`src/rtl/video_timing_pkg.sv`:
```
// rtl/video_timing_pkg.sv - shared constants, pattern enum and colour-bar table for the raster generator
package video_timing_pkg;

    localparam int unsigned DEF_H_ACTIVE = 640;
    localparam int unsigned DEF_H_FP     = 16;
    localparam int unsigned DEF_H_SYNC   = 96;
    localparam int unsigned DEF_H_BP     = 48;
    localparam int unsigned DEF_V_ACTIVE = 480;
    localparam int unsigned DEF_V_FP     = 10;
    localparam int unsigned DEF_V_SYNC   = 2;
    localparam int unsigned DEF_V_BP     = 33;
    localparam int unsigned CNT_LIMIT    = 4096;

    typedef enum logic [1:0] {
        PAT_BARS     = 2'b00,
        PAT_CHECKER  = 2'b01,
        PAT_GRADIENT = 2'b10,
        PAT_SOLID    = 2'b11
    } pattern_e;

    localparam logic [23:0] RGB_WHITE   = 24'hFFFFFF;
    localparam logic [23:0] RGB_YELLOW  = 24'hFFFF00;
    localparam logic [23:0] RGB_CYAN    = 24'h00FFFF;
    localparam logic [23:0] RGB_GREEN   = 24'h00FF00;
    localparam logic [23:0] RGB_MAGENTA = 24'hFF00FF;
    localparam logic [23:0] RGB_RED     = 24'hFF0000;
    localparam logic [23:0] RGB_BLUE    = 24'h0000FF;
    localparam logic [23:0] RGB_BLACK   = 24'h000000;

    function automatic logic [23:0] bar_rgb(input logic [2:0] idx);
        logic [23:0] rgb;
        rgb = RGB_BLACK;
        case (idx)
            3'd0: rgb = RGB_WHITE;
            3'd1: rgb = RGB_YELLOW;
            3'd2: rgb = RGB_CYAN;
            3'd3: rgb = RGB_GREEN;
            3'd4: rgb = RGB_MAGENTA;
            3'd5: rgb = RGB_RED;
            3'd6: rgb = RGB_BLUE;
            default: rgb = RGB_BLACK;
        endcase
        return rgb;
    endfunction

endpackage

```
`src/rtl/video_timing_if.sv`:
```
// rtl/video_timing_if.sv - control inputs and raster/pixel outputs of the timing generator
interface video_timing_if;
    logic        en;
    logic [1:0]  pattern_sel;
    logic        de;
    logic        hsync;
    logic        vsync;
    logic [7:0]  red;
    logic [7:0]  green;
    logic [7:0]  blue;
    logic [11:0] x;
    logic [11:0] y;
    logic        frame_start;

    modport master (
        input  en, pattern_sel,
        output de, hsync, vsync, red, green, blue, x, y, frame_start
    );

    modport slave (
        output en, pattern_sel,
        input  de, hsync, vsync, red, green, blue, x, y, frame_start
    );
endinterface

```
`src/rtl/video_pattern_gen.sv`:
```
// rtl/video_pattern_gen.sv - combinational test-pattern source mapping (pattern, x, y) to RGB
module video_pattern_gen
    import video_timing_pkg::*;
#(
    parameter int unsigned H_ACTIVE = DEF_H_ACTIVE
) (
    input  pattern_e    i_pat,
    input  logic [11:0] i_x,
    input  logic [7:0]  i_y,
    output logic [23:0] o_rgb
);

    localparam logic [11:0] BAR_W = 12'(H_ACTIVE / 8);

    logic [11:0] w_bar_idx;
    logic [2:0]  w_bar;

    // Columns past the eighth full bar (division remainder) stay in the last bar.
    assign w_bar_idx = i_x / BAR_W;
    assign w_bar     = (w_bar_idx > 12'd7) ? 3'd7 : w_bar_idx[2:0];

    always_comb begin
        o_rgb = RGB_BLACK;
        case (i_pat)
            PAT_BARS:     o_rgb = bar_rgb(w_bar);
            PAT_CHECKER:  o_rgb = (i_x[5] ^ i_y[5]) ? RGB_WHITE : RGB_BLACK;
            PAT_GRADIENT: o_rgb = {i_x[7:0], i_y, i_x[7:0] ^ i_y};
            PAT_SOLID:    o_rgb = RGB_WHITE;
            default:      o_rgb = RGB_BLACK;
        endcase
    end

endmodule

```
`src/rtl/video_timing_gen.sv`:
```
// rtl/video_timing_gen.sv - free-running raster counters with registered sync, data-enable, colour and coordinates
module video_timing_gen
    import video_timing_pkg::*;
#(
    parameter int unsigned H_ACTIVE  = DEF_H_ACTIVE,
    parameter int unsigned H_FP      = DEF_H_FP,
    parameter int unsigned H_SYNC    = DEF_H_SYNC,
    parameter int unsigned H_BP      = DEF_H_BP,
    parameter int unsigned V_ACTIVE  = DEF_V_ACTIVE,
    parameter int unsigned V_FP      = DEF_V_FP,
    parameter int unsigned V_SYNC    = DEF_V_SYNC,
    parameter int unsigned V_BP      = DEF_V_BP,
    parameter logic        HSYNC_POL = 1'b0,
    parameter logic        VSYNC_POL = 1'b0
) (
    input  logic           pix_clk,
    input  logic           rst_n,
    video_timing_if.master vif
);

    localparam int unsigned H_TOTAL = H_ACTIVE + H_FP + H_SYNC + H_BP;
    localparam int unsigned V_TOTAL = V_ACTIVE + V_FP + V_SYNC + V_BP;

    generate
        if (H_TOTAL > CNT_LIMIT || V_TOTAL > CNT_LIMIT || H_ACTIVE < 8) begin : g_bad_timing
            $error("video_timing_gen: totals must fit 12-bit counters and H_ACTIVE must be >= 8");
        end
    endgenerate

    localparam logic [11:0] H_LAST   = 12'(H_TOTAL - 1);
    localparam logic [11:0] V_LAST   = 12'(V_TOTAL - 1);
    localparam logic [12:0] H_ACT13  = 13'(H_ACTIVE);
    localparam logic [12:0] V_ACT13  = 13'(V_ACTIVE);
    localparam logic [12:0] HS_START = 13'(H_ACTIVE + H_FP);
    localparam logic [12:0] HS_END   = 13'(H_ACTIVE + H_FP + H_SYNC);
    localparam logic [12:0] VS_START = 13'(V_ACTIVE + V_FP);
    localparam logic [12:0] VS_END   = 13'(V_ACTIVE + V_FP + V_SYNC);

    logic [11:0] r_h_cnt, r_v_cnt;
    pattern_e    r_pat;
    logic        r_de, r_hsync, r_vsync, r_frame_start;
    logic [23:0] r_rgb;
    logic [11:0] r_x, r_y;

    logic [12:0] w_h, w_v;
    logic        w_h_wrap, w_v_wrap, w_origin, w_active, w_hs_on, w_vs_on;
    pattern_e    w_pat;
    logic [23:0] w_rgb;

    assign w_h      = {1'b0, r_h_cnt};
    assign w_v      = {1'b0, r_v_cnt};
    assign w_h_wrap = (r_h_cnt == H_LAST);
    assign w_v_wrap = (r_v_cnt == V_LAST);
    assign w_origin = (r_h_cnt == 12'd0) && (r_v_cnt == 12'd0);
    assign w_active = (w_h < H_ACT13) && (w_v < V_ACT13);
    assign w_hs_on  = (w_h >= HS_START) && (w_h < HS_END);
    assign w_vs_on  = (w_v >= VS_START) && (w_v < VS_END);

    // The origin pixel already uses the freshly sampled selection, so a new pattern starts exactly at frame start.
    assign w_pat = w_origin ? pattern_e'(vif.pattern_sel) : r_pat;

    video_pattern_gen #(
        .H_ACTIVE (H_ACTIVE)
    ) u_pattern (
        .i_pat (w_pat),
        .i_x   (r_h_cnt),
        .i_y   (r_v_cnt[7:0]),
        .o_rgb (w_rgb)
    );

    always_ff @(posedge pix_clk) begin
        if (!rst_n) begin
            r_h_cnt       <= '0;
            r_v_cnt       <= '0;
            r_pat         <= PAT_BARS;
            r_de          <= 1'b0;
            r_hsync       <= ~HSYNC_POL;
            r_vsync       <= ~VSYNC_POL;
            r_rgb         <= '0;
            r_x           <= '0;
            r_y           <= '0;
            r_frame_start <= 1'b0;
        end else if (vif.en) begin
            r_h_cnt <= w_h_wrap ? 12'd0 : r_h_cnt + 12'd1;
            if (w_h_wrap) begin
                r_v_cnt <= w_v_wrap ? 12'd0 : r_v_cnt + 12'd1;
            end
            if (w_origin) begin
                r_pat <= w_pat;
            end
            r_de          <= w_active;
            r_hsync       <= w_hs_on ? HSYNC_POL : ~HSYNC_POL;
            r_vsync       <= w_vs_on ? VSYNC_POL : ~VSYNC_POL;
            r_rgb         <= w_active ? w_rgb : 24'd0;
            r_x           <= r_h_cnt;
            r_y           <= r_v_cnt;
            r_frame_start <= w_origin;
        end else begin
            r_frame_start <= 1'b0;
        end
    end

    assign vif.de          = r_de;
    assign vif.hsync       = r_hsync;
    assign vif.vsync       = r_vsync;
    assign vif.red         = r_rgb[23:16];
    assign vif.green       = r_rgb[15:8];
    assign vif.blue        = r_rgb[7:0];
    assign vif.x           = r_x;
    assign vif.y           = r_y;
    assign vif.frame_start = r_frame_start;

endmodule

```
`src/flat_wrapper.sv`:
```
// flat-port wrapper written by rule: the top's interface ports become plain ports
module video_timing_gen_flat import video_timing_pkg::*;
#(
    parameter int unsigned H_ACTIVE  = DEF_H_ACTIVE,
    parameter int unsigned H_FP      = DEF_H_FP,
    parameter int unsigned H_SYNC    = DEF_H_SYNC,
    parameter int unsigned H_BP      = DEF_H_BP,
    parameter int unsigned V_ACTIVE  = DEF_V_ACTIVE,
    parameter int unsigned V_FP      = DEF_V_FP,
    parameter int unsigned V_SYNC    = DEF_V_SYNC,
    parameter int unsigned V_BP      = DEF_V_BP,
    parameter logic        HSYNC_POL = 1'b0,
    parameter logic        VSYNC_POL = 1'b0
)
  (pix_clk, rst_n, vif_en, vif_pattern_sel, vif_de, vif_hsync, vif_vsync, vif_red, vif_green, vif_blue, vif_x, vif_y, vif_frame_start);
  video_timing_if vif_i ();
  input  logic pix_clk;
  input  logic rst_n;
  input wire logic [$bits(vif_i.en)-1:0] vif_en;
  input wire logic [$bits(vif_i.pattern_sel)-1:0] vif_pattern_sel;
  output wire logic [$bits(vif_i.de)-1:0] vif_de;
  output wire logic [$bits(vif_i.hsync)-1:0] vif_hsync;
  output wire logic [$bits(vif_i.vsync)-1:0] vif_vsync;
  output wire logic [$bits(vif_i.red)-1:0] vif_red;
  output wire logic [$bits(vif_i.green)-1:0] vif_green;
  output wire logic [$bits(vif_i.blue)-1:0] vif_blue;
  output wire logic [$bits(vif_i.x)-1:0] vif_x;
  output wire logic [$bits(vif_i.y)-1:0] vif_y;
  output wire logic [$bits(vif_i.frame_start)-1:0] vif_frame_start;
  assign vif_i.en = vif_en;
  assign vif_i.pattern_sel = vif_pattern_sel;
  assign vif_de = vif_i.de;
  assign vif_hsync = vif_i.hsync;
  assign vif_vsync = vif_i.vsync;
  assign vif_red = vif_i.red;
  assign vif_green = vif_i.green;
  assign vif_blue = vif_i.blue;
  assign vif_x = vif_i.x;
  assign vif_y = vif_i.y;
  assign vif_frame_start = vif_i.frame_start;
  video_timing_gen #(.H_ACTIVE(H_ACTIVE), .H_FP(H_FP), .H_SYNC(H_SYNC), .H_BP(H_BP), .V_ACTIVE(V_ACTIVE), .V_FP(V_FP), .V_SYNC(V_SYNC), .V_BP(V_BP), .HSYNC_POL(HSYNC_POL), .VSYNC_POL(VSYNC_POL)) u_core (.pix_clk(pix_clk), .rst_n(rst_n), .vif(vif_i));
endmodule
```
`config.mk`:
```
export PLATFORM = ihp-sg13g2
export DESIGN_NAME = video_timing_gen_flat
export DESIGN_NICKNAME = d
export VERILOG_FILES = /design/src/rtl/video_timing_pkg.sv /design/src/rtl/video_timing_if.sv /design/src/rtl/video_pattern_gen.sv /design/src/rtl/video_timing_gen.sv /design/src/flat_wrapper.sv
export SDC_FILE = /design/constraint.sdc
export NUM_CORES = 1
export LEC_CHECK = 0
export ABC_CLOCK_PERIOD_IN_PS = 3900
export BUFFER_PORTS_ARGS = -buffer_cell sg13g2_buf_1
export CAP_MARGIN = 20
export CORE_ASPECT_RATIO = 0.6
export CORE_MARGIN = 35
export CORE_UTILIZATION = 35
export DETAILED_ROUTE_END_ITERATION = 8
export MAX_ROUTING_LAYER = Metal4
export PLACE_DENSITY = 0.5
export REMOVE_ABC_BUFFERS = 1
export SYNTH_ARGS = -nofsm -noshare
export SYNTH_HDL_FRONTEND = slang
export SYNTH_SLANG_ARGS = --single-unit
```
`constraint.sdc`:
```
create_clock -name pix_clk -period 3.9 [get_ports pix_clk]
set_input_delay 0.585 -clock pix_clk [delete_from_list [all_inputs] [get_ports pix_clk]]
set_output_delay 0.585 -clock pix_clk [all_outputs]
set_load 0.01 [all_outputs]
```
==> qor.yml, run 1 <==
drt-initial-drc-count: 125
period_minus_slack_ns: 2.071
insertedDiodeCount: 0
cts_max_level: 4
path_cells: "buf_1, nor2_1, o21ai_1, nor4_1, nand4_1, nand3_1"
grt_pass1_vias: 3723
final_net_count: 627
final_antenna_net_count: 0
cts_setup_buffers: 0
first_pass_iters: 4
hold_violations: 0
gr-total-overflow: 0
core-area_mm2: 0.02105
drive_gt1_frac: 0.04019
outcome: "finished, violations left"
r2r-end: "u_core.r_rgb[9]"
initial_utilization: 0.3695
post_drt_wl_per_cell_um: 27.65
hpwl_um: 13760
critPathKind: "register to register"
die_area_mm2: 0.04867
ctsRootBufferMaster: "buf_8"
max_freq_mhz: 483.0
vias: 3460
fin_cells: 622
nFillCells: 1292
rr_worst_depth: 6
r2r_setup_slack_ns: 1.83
finalCritPeriodShare: 0.5309
cp-start-kind: "register"
grt_first_pass_wirelength_um: 25710
hold_buffers: 0
drv_slew: 0
ios: 57
drc: 0
final_common_cell: "buf_1"
grt.total_usage: 0.06553
port_buffers: 56
clock_latency_ns: 0.30
synth_cell_types: 35
synthCells: 484
drv_fanout: 1
min_path_type: "register to register"
critPathMaxFanout: 8
r2r_start: "u_core.r_h_cnt[7]"
synth_flop_cell: "dfrbpq_1"
cts_resized: 0
tightest_slew_ns: 0.6816
final_cell_mix: "buf_1 (94), nand2_1 (80), dfrbpq_1 (78), tiehi (78), a21oi_1 (54)"
maxCapViolCount: 0
avgSynthCellArea_um2: 16.07
crit_path_end_kind: "register"
clkSinkCount: 78
die_w_um: 262.4
grt_start_max_net_pins: 17
max_stage_delay_ns: 0.62
drt_wl_total_um: 17200
yosys_warnings: 1
cp-startpoint: "u_core.r_h_cnt[7]"
clk_pin_slew_ns: 0.03
rsz0062_at_grt: "no"
powerDensity_mw_per_mm2: 230.9
tap-cell-count: 0
failed_checks: "max-fanout violations"
synthesis.area_mm2: 0.007777
gp_congestion: 0.6151
clock_skew_ns: 0.006850
arrival_ns: 2.22
timing.slew.headroom: 0.7282
antenna_found_initial: 0
critPathSlowestCell: "nand4_1"
peakVddDrop_v: 0.002802
area_growth_pct: 18.06
chipHeight_um: 185.5
synth_seq_cells: 78
setup_viol: 0
cts_tree: "done"
max-clock-path-buffers: 2
total_leakage_power_nw: 781.3
yosysSeqAreaShare: 0.4914
tns_ns: 0
critPathRequiredTime_ns: 4.05
dp.cells: 603
rows: 29
vias_per_cell: 5.563
cts_buffers: 17
cp-endpoint: "u_core.r_rgb[9]"
-- worst min path at each step --
stage | start | to | slack, ns | depth (start not counted)
after floorplan | u_core.r_rgb[16] | u_core.r_rgb[16] | 0.29 | 2
after global placement | u_core.r_rgb[21] | u_core.r_rgb[21] | 0.28 | 2
after detailed placement | u_core.r_rgb[19] | u_core.r_rgb[19] | 0.27 | 2
after CTS | u_core.r_rgb[23] | u_core.r_rgb[23] | 0.29 | 2
after global routing | u_core.r_rgb[16] | u_core.r_rgb[16] | 0.29 | 2
final | u_core.r_rgb[23] | u_core.r_rgb[23] | 0.28 | 2
-- flip-flops by register name, summed over array words and instances, names as in the netlist --
signal	flops
u_core.r_h_cnt	12
u_core.r_pat	2
u_core.r_v_cnt	12
u_core.vif.frame_start	1
u_core.vif.vsync	1
u_core.vif.hsync	1
u_core.vif.de	1
u_core.vif.x	12
u_core.r_rgb	24
u_core.vif.y	12
-- metal layers --
layer   track usage  routed length [um]  vias to the layer above
Metal2      0.09596                7881                     1543
Metal5            -                   0                        -
Metal1            -                   -                     1876
Metal4            0                 143                        0
Metal3      0.09305                9176                       41
-- metrics by stage --
| step | instance area (um2) | util | worst slack (ns) | power [W] | hold WS, ns |
|---|---|---|---|---|---|
| CTS | 9181 | 0.4362 | 1.835 | 0.002144 | 0.2878 |
| finish | 9181 | 0.4362 | 1.829 | 0.002120 | 0.2831 |
| floorplan | 7738 | - | 1.821 | 0.001201 | 0.2877 |
| detailed placement | 8421 | 0.4001 | 1.626 | 0.001254 | 0.2749 |
| global route | 9181 | 0.4362 | 1.654 | 0.002191 | 0.2933 |
| global placement | 8421 | 0.4001 | 1.699 | 0.001253 | 0.2769 |
-- report_power, final --
part	switching (W)	internal, W
sequential	0.0000133	0.00112
combinational	0.0000746	0.0000365
clock	0.000262	0.000615
total	0.000350	0.00177
-- cell type report --
class / instances / area [um2] / share of cell area
Sequential cell: 78 / 3821 / 0.4162
Multi-Input combinational cell: 347 / 3319 / 0.3615
Clock buffer: 17 / 749.3 / 0.08162
Timing Repair Buffer: 94 / 682.2 / 0.07431
Tie cell: 78 / 566.1 / 0.06166
Inverter: 6 / 32.66 / 0.003557
Clock inverter: 2 / 10.89 / 0.001186
-- kinds of logic after synthesis --
family | Yosys count | synth area share
flip-flops | 78 | 0.4914
AO/OA/AOI/OAI | 103 | 0.1264
other | 1 | 0.0009333
AND/OR/NAND/NOR | 205 | 0.2247
multiplexers | 6 | 0.01400
buffers and inverters | 58 | 0.08097
XOR/XNOR | 33 | 0.06160
-- cells in the mapped netlist, drive strengths merged (8+ instances only) --
cell type	count	area, um2
nand3	10	90.72
xor2	20	290.3
a21oi	54	489.9
dfrbpq	78	3821
and2	12	110.7
xnor2	13	188.7
o21ai	32	290.3
buf	52	596.9
a22oi	10	108.5
nor2	38	283.0
nand2	80	580.6
nand4	10	108.9
nand2b	8	72.58
nor2b	15	139.7
nor3	11	107.0
-- critical path, delay by kind of cell, from the launching register on --
kind                   cells  cell delay, ns
DFF                        1            0.25
and+or+nand+nor            4            1.42
buffers and inverters      1            0.16
AOI/OAI and AO/OA          1            0.08
(Power assumes the default switching activity.)
==> run 2, diff against run 1 <==
--- a/config.mk
+++ b/config.mk
@@ -5,7 +5,7 @@
 export SDC_FILE = /design/constraint.sdc
 export NUM_CORES = 1
 export LEC_CHECK = 0
-export ABC_CLOCK_PERIOD_IN_PS = 3900
+export ABC_CLOCK_PERIOD_IN_PS = 1700
 export BUFFER_PORTS_ARGS = -buffer_cell sg13g2_buf_1
 export CAP_MARGIN = 20
 export CORE_ASPECT_RATIO = 0.6
@@ -13,7 +13,7 @@
 export CORE_UTILIZATION = 35
 export DETAILED_ROUTE_END_ITERATION = 8
 export MAX_ROUTING_LAYER = Metal4
-export PLACE_DENSITY = 0.5
+export PLACE_DENSITY = 0.52
 export REMOVE_ABC_BUFFERS = 1
 export SYNTH_ARGS = -nofsm -noshare
 export SYNTH_HDL_FRONTEND = slang
==> constraint.sdc (replaced) <==
create_clock -name pix_clk -period 1.7 [get_ports pix_clk]
set_input_delay 0.255 -clock pix_clk [delete_from_list [all_inputs] [get_ports pix_clk]]
set_output_delay 0.255 -clock pix_clk [all_outputs]
set_load 0.01 [all_outputs]
==> run 2 against run 1 <==
Effect of this change: the run still ends with max-fanout violations unresolved; clock skew shrank 0.0024 ns; cell count grew 6.9%; hold slack lost 0.097 ns; sequential power grew 130%; clock power grew 130%; power grew 130%.
==> qor.yml, run 2 (synthesis gave the netlist of run 1 again) <==
outcome: "finished, violations left"
failed_checks: "max-fanout violations"
drt-initial-drc-count: 113
setup_viol: 0
crit_path_end_kind: "register"
grt_first_pass_wirelength_um: 27890
final_net_count: 670
max-clock-path-buffers: 2
clk_pin_slew_ns: 0.03
critPathSlowestCell: "or2_2"
ctsRootBufferMaster: "buf_8"
gp_congestion: 0.6176
crit_family: "simple AND/OR/NAND/NOR gates"
clock_skew_ns: 0.004416
peakVddDrop_v: 0.005623
drv_fanout: 1
core-area_mm2: 0.02105
post_drt_wl_per_cell_um: 27.89
max_freq_mhz: 616.6
chipHeight_um: 185.5
die_area_mm2: 0.04867
clock_latency_ns: 0.30
powerDensity_mw_per_mm2: 512.8
timing.slew.headroom: 0.8574
power.share.clock: 0.412
period_minus_slack_ns: 1.622
vias_per_cell: 5.609
largest-register: "u_core.r_rgb"
hpwl_um: 14880
tightest_slew_ns: 0.3575
dpl-instance-area_mm2: 0.008738
maxCapViolCount: 0
grt.total_usage: 0.07094
cts_buffers: 17
critPathRequiredTime_ns: 1.88
p_switching_w: 0.0008311
final_area_mm2: 0.009576
critPathMaxFanout: 8
grt_start_max_net_pins: 17
max_stage_delay_ns: 0.19
power.share.switching: 0.1692
gr-total-overflow: 0
crit_buf_inv: 2
setup_ws_ns: 0.07820
tap-cell-count: 0
seqPwrFrac: 0.528
die_w_um: 262.4
cts_max_level: 4
intPower_w: 0.004079
final_cell_mix: "buf_1 (121), nand2_1 (80), dfrbpq_1 (78), tiehi (78), a21oi_1 (54)"
ios: 57
final_common_cell: "buf_1"
drc: 0
holdWs_ns: 0.1856
cp-start-kind: "register"
grt_pass1_vias: 3973
rows: 29
final_util: 0.4550
final_antenna_net_count: 0
vias: 3730
finalCritPeriodShare: 0.9540
hold_violations: 0
drv_slew: 0
min_path_type: "input port to register"
drive_gt1_frac: 0.06767
path_cells: "buf_2, or2_2, nor4_2, and2_2, nand3_1, buf_1, nor2_2, nand4_1, xor2_1, nor2_1"
drt_wl_total_um: 18550
antenna_found_initial: 0
p_total_w: 0.004911
insertedDiodeCount: 0
port_buffers: 56
first_pass_iters: 4
arrival_ns: 1.80
initial_utilization: 0.3695
cts_tree: "done"
clkSinkCount: 78
area_growth_pct: 23.15
pre_cts_ws_ns: -0.004025
pwr-share-comb: 0.060
critPathKind: "register to register"
total_leakage_power_nw: 760.8
largest_reg_flops: 24
run 2: cell count changes in the layout (fill, tap and decap cells not counted), sizes merged:
cell | before | now
buf | 111 | 154
run 2: through the flow:
step	cells	TNS [ns]
5_1_grt	665	-0.09589
6_report	665	0
2_1_floorplan	509	-2.155
4_1_cts	660	0
3_3_place_gp	640	0
3_5_place_dp	640	-0.007130
run 2: per-layer routing:
| layer | up-vias | part of all wire | wire length (um) | global-route usage |
|---|---|---|---|---|
| Metal5 | - | 0 | 0 | - |
| Metal4 | 0 | 0.013 | 243 | 0 |
| Metal1 | 1963 | - | - | - |
| Metal2 | 1707 | 0.45 | 8414 | 0.1036 |
| Metal3 | 60 | 0.53 | 9886 | 0.1010 |
run 2: area by class of cell:
type,instances,area [um2]
fill,1295,11470
sequential,78,3821
multi-input combinational,347,3333
timing repair buffer,137,1063
clock buffer,17,749.3
tie,78,566.1
inverter,6,32.66
clock inverter,2,10.89
run 2: worst paths after layout:
path,depth (start not counted),endpoint,slack [ns],start
setup / recovery,10,u_core.r_v_cnt[11],0.08,u_core.r_h_cnt[6]
hold / removal,3,u_core.r_pat[1],0.19,vif_pattern_sel[1]
setup reg to reg,10,u_core.r_v_cnt[11],0.08,u_core.r_h_cnt[6]
hold reg to reg,2,u_core.r_rgb[21],0.29,u_core.r_rgb[21]
run 2: timing repair:
item,in CTS,in global routing
setup buffers,1,6
resized for setup,0,10
hold buffers,0,0
pin swaps,1,4
endpoints found under the setup margin,6,21
hold endpoints to repair,0,0
cloned,0,0
run 2: power groups by stage:
stage	clock (W)	sequential (W)	combinational (W)
finish	0.00203	0.00259	0.000295
global route	0.00214	0.00259	0.000334
CTS	0.00206	0.00259	0.000294
detailed placement	0	0.00261	0.000288
global placement	0	0.00261	0.000285
floorplan	0	0.00262	0.000134
run 2: worst reg2reg max path: stages, from the launching register on:
cell      delay (ns)
dfrbpq_1        0.18
buf_2           0.12
or2_2           0.19
nor4_2          0.11
and2_2          0.17
nand3_1         0.13
buf_1           0.13
nor2_2          0.12
nand4_1         0.16
xor2_1          0.13
nor2_1          0.05
==> run 3, diff against run 2 <==
--- a/config.mk
+++ b/config.mk
@@ -5,7 +5,7 @@
 export SDC_FILE = /design/constraint.sdc
 export NUM_CORES = 1
 export LEC_CHECK = 0
-export ABC_CLOCK_PERIOD_IN_PS = 1700
+export ABC_CLOCK_PERIOD_IN_PS = 1500
 export BUFFER_PORTS_ARGS = -buffer_cell sg13g2_buf_1
 export CAP_MARGIN = 20
 export CORE_ASPECT_RATIO = 0.6
@@ -13,8 +13,9 @@
 export CORE_UTILIZATION = 35
 export DETAILED_ROUTE_END_ITERATION = 8
 export MAX_ROUTING_LAYER = Metal4
-export PLACE_DENSITY = 0.52
+export PLACE_DENSITY = 0.5
 export REMOVE_ABC_BUFFERS = 1
+export SETUP_SLACK_MARGIN = 0.4
 export SYNTH_ARGS = -nofsm -noshare
 export SYNTH_HDL_FRONTEND = slang
 export SYNTH_SLANG_ARGS = --single-unit
==> constraint.sdc (replaced) <==
create_clock -name pix_clk -period 1.5 [get_ports pix_clk]
set_input_delay 0.225 -clock pix_clk [delete_from_list [all_inputs] [get_ports pix_clk]]
set_output_delay 0.225 -clock pix_clk [all_outputs]
set_load 0.01 [all_outputs]
==> run 3 against run 2 <==
Effect of this change: the run ends with max-fanout violations, negative setup slack unresolved; worst setup slack got worse by 0.082 ns; maximum frequency up 7.8%; wire length up 1.5%; critical path type unchanged.
==> qor.yml, run 3 (synthesis gave the netlist of run 1 again) <==
setup_ws_ns: -0.004060
cp-start-kind: "register"
routed-wl-metal3_um: 9774
total_leakage_power_nw: 718.2
drv_slew: 0
core-area_mm2: 0.02105
max_stage_delay_ns: 0.20
insertedDiodeCount: 0
vias_per_cell: 5.358
finalCritPeriodShare: 1.003
wl_metal4_um: 233
gp_congestion: 0.6155
hpwl_um: 14930
tightest_slew_ns: 0.3028
hold_violations: 0
max-clock-path-buffers: 2
setup_viol: 3
period_minus_slack_ns: 1.504
outcome: "finished, violations left"
power.share.switching: 0.1700
drt-initial-drc-count: 187
post_drt_wl_per_cell_um: 25.83
cts_max_level: 4
dp.cells: 674
final_cell_mix: "buf_1 (151), tiehi (78), nand2_1 (74)"
port_buffers: 56
maxCapViolCount: 0
arrival_ns: 1.68
multi_input_area_mm2: 0.003467
largest_reg_flops: 24
critPathKind: "register to register"
clkSinkCount: 78
crit_family: "simple AND/OR/NAND/NOR gates"
drv_fanout: 1
critPathMaxFanout: 3
area_growth_pct: 34.20
clock_skew_ns: 0.007983
clock_latency_ns: 0.30
die_w_um: 262.4
nFillCells: 1259
final_area_mm2: 0.01044
crit_top_cell: "nand3_1"
gr-total-overflow: 0
power.share.clock: 0.409
p_switching_w: 0.0009535
crit_path_end_kind: "register"
final_net_count: 734
chipHeight_um: 185.5
rsz0062_at_grt: "yes"
rows: 29
initial_utilization: 0.3695
grt_start_max_net_pins: 17
drt_wl_total_um: 18830
hold_buffers: 0
p_total_w: 0.005610
drive_gt1_frac: 0.1523
max_freq_mhz: 664.9
final_antenna_net_count: 0
clk_pin_slew_ns: 0.03
regArea_mm2: 0.003834
largest-register: "u_core.r_rgb"
dpl-instance-area_mm2: 0.009028
ios: 57
pwr-share-comb: 0.068
path_cells: "buf_1, and4_2, and3_1, and2_2, nand3_1, nor3_2, buf_2, nand3_1, xnor2_1, and2_1"
drc: 0
die_area_mm2: 0.04867
critPathRequiredTime_ns: 1.68
cts_tree: "done"
final_common_cell: "buf_1"
critPathSlowestCell: "and4_2"
grt_first_pass_wirelength_um: 28660
first_pass_iters: 6
grt.total_usage: 0.07167
min_path_type: "input port to register"
cts_buffers: 17
antenna_found_initial: 0
grt_pass1_vias: 4216
peakVddDrop_v: 0.006191
powerDensity_mw_per_mm2: 537.5
intPower_w: 0.004655
timing.slew.headroom: 0.8792
vias: 3906
crit_buf_inv: 2
seqPwrFrac: 0.523
failed_checks: "max-fanout violations, negative setup slack"
wirelength_metal2_um: 8821
fin_cells: 729
ctsRootBufferMaster: "buf_8"
tap-cell-count: 0
## run 3: path summary, 6_finish.rpt
path	from	endpoint	slack [ns]	cells past startpoint
max	u_core.r_h_cnt[0]	u_core.r_v_cnt[7]	-0.004	10
min	vif_pattern_sel[0]	u_core.r_pat[0]	0.16	3
max reg2reg	u_core.r_h_cnt[0]	u_core.r_v_cnt[7]	-0.004	10
min reg2reg	u_core.r_rgb[22]	u_core.r_rgb[22]	0.28	2
## run 3: worst register-to-register path: cells and delay by family (launching register included)
family | cells | stage delay (ns)
flip-flops | 1 | 0.19
AND/OR/NAND/NOR | 7 | 0.89
XOR/XNOR | 1 | 0.10
buffers and inverters | 2 | 0.20
## run 3: what timing repair did
action | CTS | global route
setup endpoints to repair | 54 | 49
gates cloned | 0 | 0
pin swaps | 38 | 20
gates resized for setup | 52 | 26
setup buffers | 17 | 19
## run 3: metrics by stage
stage               worst slack [ns]  setup TNS [ns]  hold WS, ns    util
finish                     -0.004060       -0.009139       0.1569  0.4959
global route                 -0.1421          -2.969       0.1575  0.4959
CTS                        0.0004601               0       0.1361  0.4836
detailed placement           -0.1385          -1.444       0.2770  0.4290
global placement             -0.1319          -1.610       0.2715  0.4290
floorplan                    -0.4268          -6.438       0.2877       -
## run 3: routing by layer
metal / vias to the layer above / global-route usage / part of all wire
Metal1: 2094 / - / -
Metal2: 1769 / 0.1071 / 0.47
Metal3: 43 / 0.1001 / 0.52
Metal4: 0 / 0 / 0.012
Metal5: - / - / 0
## run 3: power by group through the flow
stage	sequential, W	clock [W]	combinational (W)
after floorplan	0.00297	0	0.000152
after global placement	0.00296	0	0.000338
after detailed placement	0.00296	0	0.000340
after CTS	0.00294	0.00234	0.000379
after global routing	0.00294	0.00241	0.000426
final	0.00293	0.00229	0.000382
## run 3: area by class of cell
type	instances	share of cell area
Tie cell	78	0.05424
Inverter	6	0.003651
Clock inverter	2	0.001043
Multi-Input combinational cell	347	0.3322
Clock buffer	17	0.07180
Timing Repair Buffer	201	0.1697
Sequential cell	78	0.3674
